### config.mk
export PLATFORM = ihp-sg13g2
export DESIGN_NAME = pkt_rx_monitor
export DESIGN_NICKNAME = d
export VERILOG_FILES = /design/src/rtl/pkt_rx_monitor_pkg.sv /design/src/rtl/pkt_rx_monitor_rx_flow_stat.sv /design/src/rtl/pkt_rx_monitor.sv
export SDC_FILE = /design/constraint.sdc
export NUM_CORES = 2
export LEC_CHECK = 0
export ABC_AREA = 0
export BUFFER_PORTS_ARGS = -buffer_cell sg13g2_buf_2
export CAP_MARGIN = 20
export CORE_UTILIZATION = 31
export CTS_CLUSTER_SIZE = 6
export DETAILED_ROUTE_END_ITERATION = 10
export GPL_TIMING_DRIVEN = 0
export HOLD_SLACK_MARGIN = 0.1
export REMOVE_ABC_BUFFERS = 1
export SETUP_SLACK_MARGIN = 0.15
export SYNTH_ARGS = -nofsm -noshare
export SYNTH_HDL_FRONTEND = slang
export SYNTH_HIERARCHICAL = 1
export SYNTH_SLANG_ARGS = --single-unit
### constraint.sdc
create_clock -name clk -period 7.41 [get_ports clk]
set_input_delay 1.482 -clock clk [delete_from_list [all_inputs] [get_ports clk]]
set_output_delay 1.482 -clock clk [all_outputs]
set_load 0.01 [all_outputs]
### src/rtl/pkt_rx_monitor_pkg.sv
// pkt_rx_monitor_pkg: beat-type codes, head-tag field positions,
// FSM state encoding and the latency clip helper for the rx monitor.
package pkt_rx_monitor_pkg;

   localparam int FLOW_NUM = 8;
   localparam int FLOW_W   = 3;
   localparam int STAT_W   = 32;
   localparam int TS_W     = 48;
   localparam int BEAT_W   = 8;
   localparam int LEN_W    = 12;

   localparam logic [1:0] BT_HEAD = 2'b01;
   localparam logic [1:0] BT_BODY = 2'b11;
   localparam logic [1:0] BT_TAIL = 2'b10;

   localparam int BT_HI  = 133;
   localparam int BT_LO  = 132;
   localparam int INV_HI = 131;
   localparam int INV_LO = 128;

   localparam int TAG_FLOW_HI = 127;
   localparam int TAG_FLOW_LO = 125;
   localparam int TAG_LEN_HI  = 123;
   localparam int TAG_LEN_LO  = 112;
   localparam int TAG_TS_HI   = 47;
   localparam int TAG_TS_LO   = 0;

   typedef enum logic [1:0] {
      ST_IDLE       = 2'd0,
      ST_BODY       = 2'd1,
      ST_WAIT_VALID = 2'd2
   } rx_state_e;

   // Latency modulo 2^48, clipped to all-ones when it exceeds 32 bits.
   function automatic logic [STAT_W-1:0] lat_clip(
      input logic [TS_W-1:0] now,
      input logic [TS_W-1:0] tx
   );
      logic [TS_W-1:0] d;
      d = now - tx;
      return (|d[TS_W-1:STAT_W]) ? '1 : d[STAT_W-1:0];
   endfunction

endpackage

### src/rtl/pkt_rx_monitor_rx_flow_stat.sv
// rx_flow_stat: per-flow good/error counters and last/max latency.
// Ports: clr (sync clear), upd_* (one verdict per cycle), rd_* (registered read + ack).
module rx_flow_stat #(
   parameter int NFLOW = 8,
   parameter int FW    = 3,
   parameter int CNT_W = 32
)(
   input  logic             clk,
   input  logic             rst_n,
   input  logic             clr,
   input  logic             upd_en,
   input  logic [FW-1:0]    upd_flow,
   input  logic             upd_good,
   input  logic [CNT_W-1:0] upd_lat,
   input  logic             rd_en,
   input  logic [FW-1:0]    rd_flow,
   output logic [CNT_W-1:0] rd_pkt,
   output logic [CNT_W-1:0] rd_err,
   output logic [CNT_W-1:0] rd_last,
   output logic [CNT_W-1:0] rd_max,
   output logic             rd_ack
);

   logic [NFLOW-1:0][CNT_W-1:0] pkt_cnt;
   logic [NFLOW-1:0][CNT_W-1:0] err_cnt;
   logic [NFLOW-1:0][CNT_W-1:0] last_lat;
   logic [NFLOW-1:0][CNT_W-1:0] max_lat;

   function automatic logic [CNT_W-1:0] sat_inc(
      input logic [CNT_W-1:0] v
   );
      return (&v) ? v : v + CNT_W'(1);
   endfunction

   // Clear wins over a same-cycle verdict, which is dropped.
   always_ff @(posedge clk or negedge rst_n) begin
      if (!rst_n) begin
         pkt_cnt  <= '0;
         err_cnt  <= '0;
         last_lat <= '0;
         max_lat  <= '0;
      end else if (clr) begin
         pkt_cnt  <= '0;
         err_cnt  <= '0;
         last_lat <= '0;
         max_lat  <= '0;
      end else if (upd_en) begin
         if (upd_good) begin
            pkt_cnt[upd_flow]  <= sat_inc(pkt_cnt[upd_flow]);
            last_lat[upd_flow] <= upd_lat;
            if (upd_lat > max_lat[upd_flow])
               max_lat[upd_flow] <= upd_lat;
         end else begin
            err_cnt[upd_flow] <= sat_inc(err_cnt[upd_flow]);
         end
      end
   end

   // Read samples the arrays before this cycle's update lands.
   always_ff @(posedge clk or negedge rst_n) begin
      if (!rst_n) begin
         rd_pkt  <= '0;
         rd_err  <= '0;
         rd_last <= '0;
         rd_max  <= '0;
         rd_ack  <= 1'b0;
      end else begin
         rd_ack <= rd_en;
         if (rd_en) begin
            rd_pkt  <= pkt_cnt[rd_flow];
            rd_err  <= err_cnt[rd_flow];
            rd_last <= last_lat[rd_flow];
            rd_max  <= max_lat[rd_flow];
         end
      end
   end

endmodule

### src/rtl/pkt_rx_monitor.sv
// pkt_rx_monitor: checks looped-back test packets and keeps per-flow stats.
// Ports: in_data* packet stream + verdict strobe, in_stat_* read port, out_stat_* / out_orphan_cnt.
module pkt_rx_monitor
   import pkt_rx_monitor_pkg::*;
#(
   parameter string PLATFORM = "xilinx",
   parameter int    FLOW_NUM = pkt_rx_monitor_pkg::FLOW_NUM,
   parameter int    CNT_W    = 32
)(
   input  logic              clk,
   input  logic              rst_n,
   input  logic              cnt_rst,
   input  logic [TS_W-1:0]   timestamp,
   input  logic [133:0]      in_data,
   input  logic              in_data_wr,
   input  logic              in_data_valid,
   input  logic              in_data_valid_wr,
   input  logic              in_stat_rd,
   input  logic [FLOW_W-1:0] in_stat_flow,
   output logic [CNT_W-1:0]  out_stat_pkt_cnt,
   output logic [CNT_W-1:0]  out_stat_err_cnt,
   output logic [CNT_W-1:0]  out_stat_last_lat,
   output logic [CNT_W-1:0]  out_stat_max_lat,
   output logic              out_stat_ack,
   output logic [CNT_W-1:0]  out_orphan_cnt
);

   logic [1:0]        beat;
   logic              is_head;
   logic              is_body;
   logic              is_tail;
   logic              is_cont;

   rx_state_e         state_q;
   rx_state_e         state_d;

   logic [FLOW_W-1:0] flow_q;
   logic [LEN_W-1:0]  exp_len_q;
   logic [TS_W-1:0]   tx_ts_q;
   logic [BEAT_W-1:0] beats_q;
   logic [BEAT_W-1:0] beats_inc;
   logic [LEN_W-1:0]  pkt_len;
   logic              len_ok_now;
   logic              len_ok_q;

   logic              head_load;
   logic              beat_step;
   logic              tail_cap;
   logic              orphan_inc;
   logic              upd_en;
   logic              upd_good;
   logic [CNT_W-1:0]  upd_lat;
   logic [CNT_W-1:0]  orphan_q;
   logic              unused_bits;

   assign beat    = in_data[BT_HI:BT_LO];
   assign is_head = in_data_wr && (beat == BT_HEAD);
   assign is_body = in_data_wr && (beat == BT_BODY);
   assign is_tail = in_data_wr && (beat == BT_TAIL);
   assign is_cont = is_body || is_tail;

   assign unused_bits = ^{in_data[124], in_data[111:48]};

   // Beat count saturates at 255; a saturated packet never matches.
   assign beats_inc  = (&beats_q) ? beats_q : beats_q + 8'd1;
   assign pkt_len    = {beats_inc, 4'h0}
                     - LEN_W'(in_data[INV_HI:INV_LO]);
   assign len_ok_now = !(&beats_inc) && (pkt_len == exp_len_q);

   assign upd_lat = lat_clip(timestamp, tx_ts_q);

   always_ff @(posedge clk or negedge rst_n) begin
      if (!rst_n)
         state_q <= ST_IDLE;
      else
         state_q <= state_d;
   end

   always_comb begin
      state_d = state_q;
      unique case (state_q)
         ST_IDLE: begin
            if (is_head)
               state_d = ST_BODY;
         end
         ST_BODY: begin
            if (is_head)
               state_d = ST_BODY;
            else if (is_tail)
               state_d = in_data_valid_wr ? ST_IDLE : ST_WAIT_VALID;
            else if (in_data_valid_wr)
               state_d = ST_IDLE;
         end
         ST_WAIT_VALID: begin
            if (is_head)
               state_d = ST_BODY;
            else if (in_data_valid_wr)
               state_d = ST_IDLE;
         end
         default: state_d = ST_IDLE;
      endcase
   end

   // Verdict and datapath controls; verdicts always hit the latched flow.
   always_comb begin
      head_load  = 1'b0;
      beat_step  = 1'b0;
      tail_cap   = 1'b0;
      orphan_inc = 1'b0;
      upd_en     = 1'b0;
      upd_good   = 1'b0;
      unique case (state_q)
         ST_IDLE: begin
            head_load  = is_head;
            orphan_inc = is_cont;
         end
         ST_BODY: begin
            if (is_head) begin
               upd_en    = 1'b1;
               head_load = 1'b1;
            end else if (is_body) begin
               beat_step = 1'b1;
            end else if (is_tail) begin
               beat_step = 1'b1;
               tail_cap  = 1'b1;
               if (in_data_valid_wr) begin
                  upd_en   = 1'b1;
                  upd_good = in_data_valid && len_ok_now;
               end
            end else if (in_data_valid_wr) begin
               // Strobe before any tail: packet is short.
               upd_en = 1'b1;
            end
         end
         ST_WAIT_VALID: begin
            if (in_data_valid_wr) begin
               upd_en    = 1'b1;
               upd_good  = in_data_valid && len_ok_q;
               head_load = is_head;
            end else if (is_head) begin
               upd_en    = 1'b1;
               head_load = 1'b1;
            end else begin
               orphan_inc = is_cont;
            end
         end
         default: begin
            head_load = 1'b0;
         end
      endcase
   end

   always_ff @(posedge clk or negedge rst_n) begin
      if (!rst_n) begin
         flow_q    <= '0;
         exp_len_q <= '0;
         tx_ts_q   <= '0;
         beats_q   <= '0;
         len_ok_q  <= 1'b0;
      end else if (head_load) begin
         flow_q    <= in_data[TAG_FLOW_HI:TAG_FLOW_LO];
         exp_len_q <= in_data[TAG_LEN_HI:TAG_LEN_LO];
         tx_ts_q   <= in_data[TAG_TS_HI:TAG_TS_LO];
         beats_q   <= 8'd1;
         len_ok_q  <= 1'b0;
      end else begin
         if (beat_step)
            beats_q <= beats_inc;
         if (tail_cap)
            len_ok_q <= len_ok_now;
      end
   end

   always_ff @(posedge clk or negedge rst_n) begin
      if (!rst_n)
         orphan_q <= '0;
      else if (cnt_rst)
         orphan_q <= '0;
      else if (orphan_inc && !(&orphan_q))
         orphan_q <= orphan_q + CNT_W'(1);
   end

   assign out_orphan_cnt = orphan_q;

   rx_flow_stat #(
      .NFLOW (FLOW_NUM),
      .FW    (FLOW_W),
      .CNT_W (CNT_W)
   ) u_stat (
      .clk      (clk),
      .rst_n    (rst_n),
      .clr      (cnt_rst),
      .upd_en   (upd_en),
      .upd_flow (flow_q),
      .upd_good (upd_good),
      .upd_lat  (upd_lat),
      .rd_en    (in_stat_rd),
      .rd_flow  (in_stat_flow),
      .rd_pkt   (out_stat_pkt_cnt),
      .rd_err   (out_stat_err_cnt),
      .rd_last  (out_stat_last_lat),
      .rd_max   (out_stat_max_lat),
      .rd_ack   (out_stat_ack)
   );

endmodule

### Word-level counts from Yosys, hierarchy flattened

Cells that the tools add are included.

* mux-type cells: 74
* $lt $le $gt $ge: 4
* reduce and logical (&&, ||, !) cells: 27
* $add $sub $neg: 6
* eq/ne operators: 8

Operators by type and width (number)
* two-way mux 256 bit: 13
* bitwise mux 256 bit: 4
* binary-select mux 32 bit (select 3 bit): 7
* two-way mux 32 bit: 13
* adder 32 x 1 -> 32 bit, second input constant: 3
* demux 32 bit (select 3 bit): 1
* AND reduction 32 bit: 3
* subtractor 48 bit: 1
* greater-than comparator 32 bit: 1
* two-way mux 8 bit: 3
* two-way mux 1 bit: 22
* AND reduction 8 bit: 2
* OR reduction 16 bit: 1
* == test 12 bit: 1
* two-way mux 2 bit: 6
* nonzero test 2 bit: 6
* subtractor 12 x 4 -> 12 bit: 1
* adder 8 x 1 -> 8 bit, second input constant: 1
* logical AND 1 bit: 8
* less-than comparator 3 x 4 -> 1 bit, second input constant: 2
* == test 2 bit, second input constant: 3
* case mux 1 bit (2 select lines): 3
* case mux 2 bit (3 select lines): 1
* == test 2 x 1 -> 1 bit, second input constant: 2
* other kinds (8): 11

* output and inout port bits: 161
* input bits: 192
* logic and storage cells: 163
* register bits: 1259

### Logic depth before layout (Yosys ltp)

* word-level depth: 14
* gate-level depth with buffers: 30
* mapped depth without buffers: 21

### Modules after synthesis

Netlist, hierarchy kept.

By module, submodules not included
* rx_flow_stat: area an instance 111558.4 um^2, times used 1, cells each 6075
* pkt_rx_monitor: area an instance 16122.5 um^2, times used 1, cells each 1195

### Worst setup path after synthesis

No wires, ideal clock.

* kind: input -> register
* from: in timestamp[16]
* to: reg u_stat/max_lat[100] (netlist name)
* required time: 7.293 ns
* stages: 30
* arrival time: 4.810 ns
* path buffers: 9
* setup slack: 2.483 ns
* cells stage by stage: buf_2 > nor2b_1 > o21ai_1 > a221oi_1 > or3_1 > buf_1 > o21ai_1 > a21o_1 > buf_4 > a21oi_1 > a221oi_1 > nand4_1 > nor4_2 > buf_8 > nand3_1 > buf_1 > inv_1 > nor2_1 > nor4_1 > nand4_1 > nor4_1 > a21oi_1 > buf_4 > buf_8 > a21oi_1 > o21ai_1 > buf_4 > buf_4 > nor2_1 > a21o_1

* elaborated cells between the ends (all ways): 11
* those cells by class: add/sub: 1; order compare: 1; mux: 6; reduce/logical: 3

RTL lines
* start, declared: line pkt_rx_monitor.sv:13 `input logic [TS_W-1:0] timestamp,`
* subtractor 48 bit (*): line pkt_rx_monitor_pkg.sv:40 `d = now - tx;`
* OR reduction 16 bit: line pkt_rx_monitor_pkg.sv:41 `return (|d[TS_W-1:STAT_W]) ? '1 : d[STAT_W-1:0];`
* two-way mux 32 bit (*): line pkt_rx_monitor_pkg.sv:41
* named net upd_lat[17]: line pkt_rx_monitor.sv:52 `logic [CNT_W-1:0] upd_lat;`
* greater-than comparator 32 bit (*): line pkt_rx_monitor_rx_flow_stat.sv:51 `if (upd_lat > max_lat[upd_flow])`
* nonzero test 2 bit (no line) (*)
* AND reduction 3 bit (no line) (*)
* end signal, assigned by index: line pkt_rx_monitor_rx_flow_stat.sv:52 `max_lat[upd_flow] <= upd_lat;`
* end, declared: line pkt_rx_monitor_rx_flow_stat.sv:27 `logic [NFLOW-1:0][CNT_W-1:0] max_lat;`

The timed path passes the listed nets; every way through them passes the cells marked *. The select of a mux whose other input is x is not followed.
A chain may end at the register's enable or synchronous reset.

### Worst setup path in the final report

* from: in timestamp[18]
* to: reg u_stat/max_lat[151] (netlist name)

* elaborated cells between the ends (all ways): 11
* those cells by class: add/sub: 1; order compare: 1; mux: 6; reduce/logical: 3

RTL lines (line)
* subtractor 48 bit: pkt_rx_monitor_pkg.sv:40
* OR reduction 16 bit: pkt_rx_monitor_pkg.sv:41
* two-way mux 32 bit: pkt_rx_monitor_pkg.sv:41
* named net upd_lat[2]: pkt_rx_monitor.sv:52
* greater-than comparator 32 bit: pkt_rx_monitor_rx_flow_stat.sv:51
* nonzero test 2 bit (no line)
* AND reduction 3 bit (no line)

The timed path passes the listed nets, and every way through them passes these cells. The select of a mux whose other input is x is not followed.

==> flow_summary.json <==
{
  "slew_viol_final": 0,
  "drive_above_1_share_pct": 7.58,
  "hold_end": "u_stat/err_cnt[102]",
  "dpl.cell_count": 7843,
  "routed-via-count": 61700,
  "yosysSeqAreaShare_pct": 48.3,
  "outcome": "complete, but fails checks",
  "start_util_pct": 31.2,
  "design_area_um2": 143000,
  "synth.avg_cell_area_um2": 17.6,
  "path_class": "primary input to flip-flop",
  "cellLeakagePower_nw": 17600,
  "min_path_type": "flip-flop to flip-flop",
  "synth.top_cells.by_area": "dfrbpq_1 (48%), mux4_1 (9.5%), o21ai_1 (4.7%), nand2_1 (4.0%), nor2_1 (3.3%)",
  "dieArea_um2": 458000,
  "path_common_cell": "buf_1",
  "critPathArrivalTime_ns": 7.38,
  "grt_usage_pct": 9.98,
  "detail_route.vias_per_cell": 7.57,
  "fp.dieH_um": 677,
  "wl_metal2_mm": 167,
  "io_pins": 353,
  "final_nets": 8333,
  "regArea_um2": 61700,
  "drv_cap": 0,
  "cts_buffer_depth": 4,
  "internal_power_mw": 15.4,
  "portBuffers": 287,
  "cts_buffers": 259,
  "cp_max_fo": 8,
  "hold_path_startpoint": "u_stat/err_cnt[102]",
  "instances_no_fill": 8160,
  "r2r_end": "u_stat/pkt_cnt[153]",
  "root_buffer": "buf_16",
  "dr.pass1.iters": 5,
  "insertion_delay_ns": 0.46,
  "multi_input_area_um2": 54700,
  "tap_cells": 0,
  "die_w_um": 677,
  "ys.flop_type": "dfrbpq_1",
  "gp_congestion": 0.504,
  "antenna_found_initial": 7,
  "fin_crit_sh_pct": 95.2,
  "hold_ws_ns": 0.290,
  "synth_area_um2": 128000,
  "period_minus_slack_ns": 7.06,
  "synth.most_common_cell": "dfrbpq_1",
  "clockPowerShare_pct": 40.6,
  "grt_setup_unrepaired": "no",
  "wirelength_mm": 371,
  "swShare_pct": 19.8,
  "n_fill_cell": 25600,
  "ys_types": 40,
  "rows": 169,
  "route.detailed.drc": 0,
  "power_frac_seq_pct": 48.9,
  "dr_wl_metal4_mm": 31.0,
  "r2r_cells": 18,
  "crit_path_max_incr_delay_ns": 0.34,
  "cts_tree": "built",
  "area_growth_pct": 11.8,
  "synth_warnings": 4,
  "wl_per_cell_um": 45.5,
  "rr_startpoint": "flow_q[2]",
  "max_clock_freq_mhz": 142,
  "grt_pass1_vias": 60100,
  "relSlewSlack_pct": 70.7,
  "power_mw": 19.3,
  "ys_ff_latch": 1259,
  "place_hpwl_mm": 277,
  "skew_ns": 0.0286,
  "postSynthCellCount": 7270,
  "critPathCaptureType": "flip-flop",
  "hold_viol": 0,
  "cpMaxStageDelayCell": "a221oi_1",
  "hold_depth": 2,
  "cts-htree-levels": 5,
  "comb_power_share_pct": 10.5,
  "synthDominantCellAreaShare_pct": 48.3,
  "ir_drop_uv": 4160,
  "coreArea_um2": 410000,
  "drv_fanout": 1,
  "synth_commonest_cells": "dfrbpq_1 (1259), nand2_1 (705), o21ai_1 (658)",
  "cts.reportedPaths.clkPinSlew_ns": 0.02,
  "yosys.area.top_type": "dfrbpq_1",
  "grt_pass1_wl_mm": 521,
  "reg2reg_slack_ns": 0.49,
  "placed_cell_area_um2": 130000,
  "crit_required_ns": 7.74,
  "grt_start_max_net_pins": 17,
  "setup_viol": 0,
  "violations": "fanout limit",
  "overflow": 0,
  "drtAntennaViolNets": 0,
  "tightestPinTransition_ns": 0.734,
  "switchingPower_mw": 3.81,
  "fin_setup_tns_ns": 0,
  "metal3_length_mm": 169,
  "startpoint_type": "primary input",
  "power_density_nw_per_um2": 135,
  "clock_sinks": 1259,
  "drt-initial-drc-count": 5167
}
[registers in the layout (all words and copies together) (netlist names)]
register and flops:
u_stat/err_cnt 256, u_stat/last_lat 256, u_stat/max_lat 256, u_stat/pkt_cnt 256
tx_ts_q 48, out_orphan_cnt 32, u_stat/rd_err 32, u_stat/rd_last 32
u_stat/rd_max 32, u_stat/rd_pkt 32, exp_len_q 12, beats_q 8
flow_q 3, state_q 2, len_ok_q 1, u_stat/rd_ack 1
[how the worst max path moves through the flow]
stage / startpoint / endpoint / slack, ns / cells after the start
finish: timestamp[18] / u_stat/max_lat[151] / 0.35 / 33
global route: timestamp[0] / u_stat/max_lat[83] / 0.20 / 29
CTS: timestamp[0] / u_stat/max_lat[224] / 0.19 / 32
detailed placement: timestamp[0] / u_stat/max_lat[232] / -0.47 / 32
global placement: rst_n / u_stat/rd_pkt[25] / -10.49 / 1
floorplan: flow_q[0] / u_stat/max_lat[100] / 0.32 / 10
[cell families after synthesis]
kind of cell	count (synthesis)	share of synthesized area, %
buffers and inverters	1373	8.83
AO/OA/AOI/OAI	1907	15.5
multiplexers	508	12.2
XOR/XNOR	179	2.03
flip-flops	1259	48.3
AND/OR/NAND/NOR	2044	13.2
[worst max-delay path: cells and delay by family]
family,cells,cell delay (ns)
mux,1,0.16
compound gates,9,1.65
buf+inv,14,2.81
simple gates,8,1.13
xor+xnor,1,0.15
[layout by cell type (no fill, tap or decap), types with 6 or more instances in the layout]
cell type / count
a21o_1: 323
a21oi_1: 430
a221oi_1: 103
a22oi_1: 390
and2_1: 87
and3_1: 21
and4_1: 17
antennanp: 6
buf_1: 1053
buf_16: 273
buf_2: 291
buf_4: 13
dfrbpq_1: 1259
inv_1: 624
mux2_1: 190
mux4_1: 317
nand2_1: 705
nand2b_1: 87
nand3_1: 108
nand3b_1: 25
nand4_1: 41
nor2_1: 584
nor2_2: 21
nor2b_1: 204
nor3_1: 41
nor4_1: 21
nor4_2: 6
o21ai_1: 658
or2_1: 44
or3_1: 13
or4_1: 12
xnor2_1: 106
xor2_1: 73
[routing by layer]
| layer | up-vias | global-route usage, % | share of wire, % |
|---|---|---|---|
| Metal1 | 28200 | - | - |
| Metal2 | 29900 | 22.6 | 45 |
| Metal3 | 3413 | 16.4 | 46 |
| Metal4 | 220 | 1.10 | 8.4 |
| Metal5 | - | 0.291 | 0.96 |
[power by group through the flow]
stage	registers [mW]	logic (mW)	clock network [mW]
finish	9.42	2.03	7.83
global route	9.43	2.15	8.06
CTS	9.42	2.00	7.78
detailed placement	9.49	2.00	0
global placement	10.1	2.36	0
floorplan	9.57	1.18	0
[layout make-up]
| type | count | share of cell area (%) |
|---|---|---|
| Sequential cell | 1259 | 43.2 |
| Multi-Input combinational cell | 4638 | 38.4 |
| Clock buffer | 273 | 8.68 |
| Timing Repair Buffer | 1357 | 7.34 |
| Inverter | 626 | 2.39 |
| Antenna cell | 6 | 0.0229 |
| Clock inverter | 1 | 0.00381 |
[through the flow]
| stage | worst slack, ns | utilization (%) |
|---|---|---|
| 5_1_grt | 0.200 | 34.8 |
| 3_5_place_dp | -0.472 | 31.7 |
| 6_report | 0.352 | 34.8 |
| 4_1_cts | 0.188 | 34.8 |
| 2_1_floorplan | 0.321 | - |
| 3_3_place_gp | -10.49 | 29.9 |
[what timing repair did]
| item | 4_1_cts | 5_1_grt |
|---|---|---|
| pin swaps | 2 | 13 |
| gates cloned | 0 | 0 |
| hold buffers | 0 | 0 |
| endpoints found under the setup margin | 11 | 117 |
| setup buffers | 4 | 33 |
| gates resized for setup | 0 | 3 |
No activity file was read; power rests on OpenSTA's default activity.
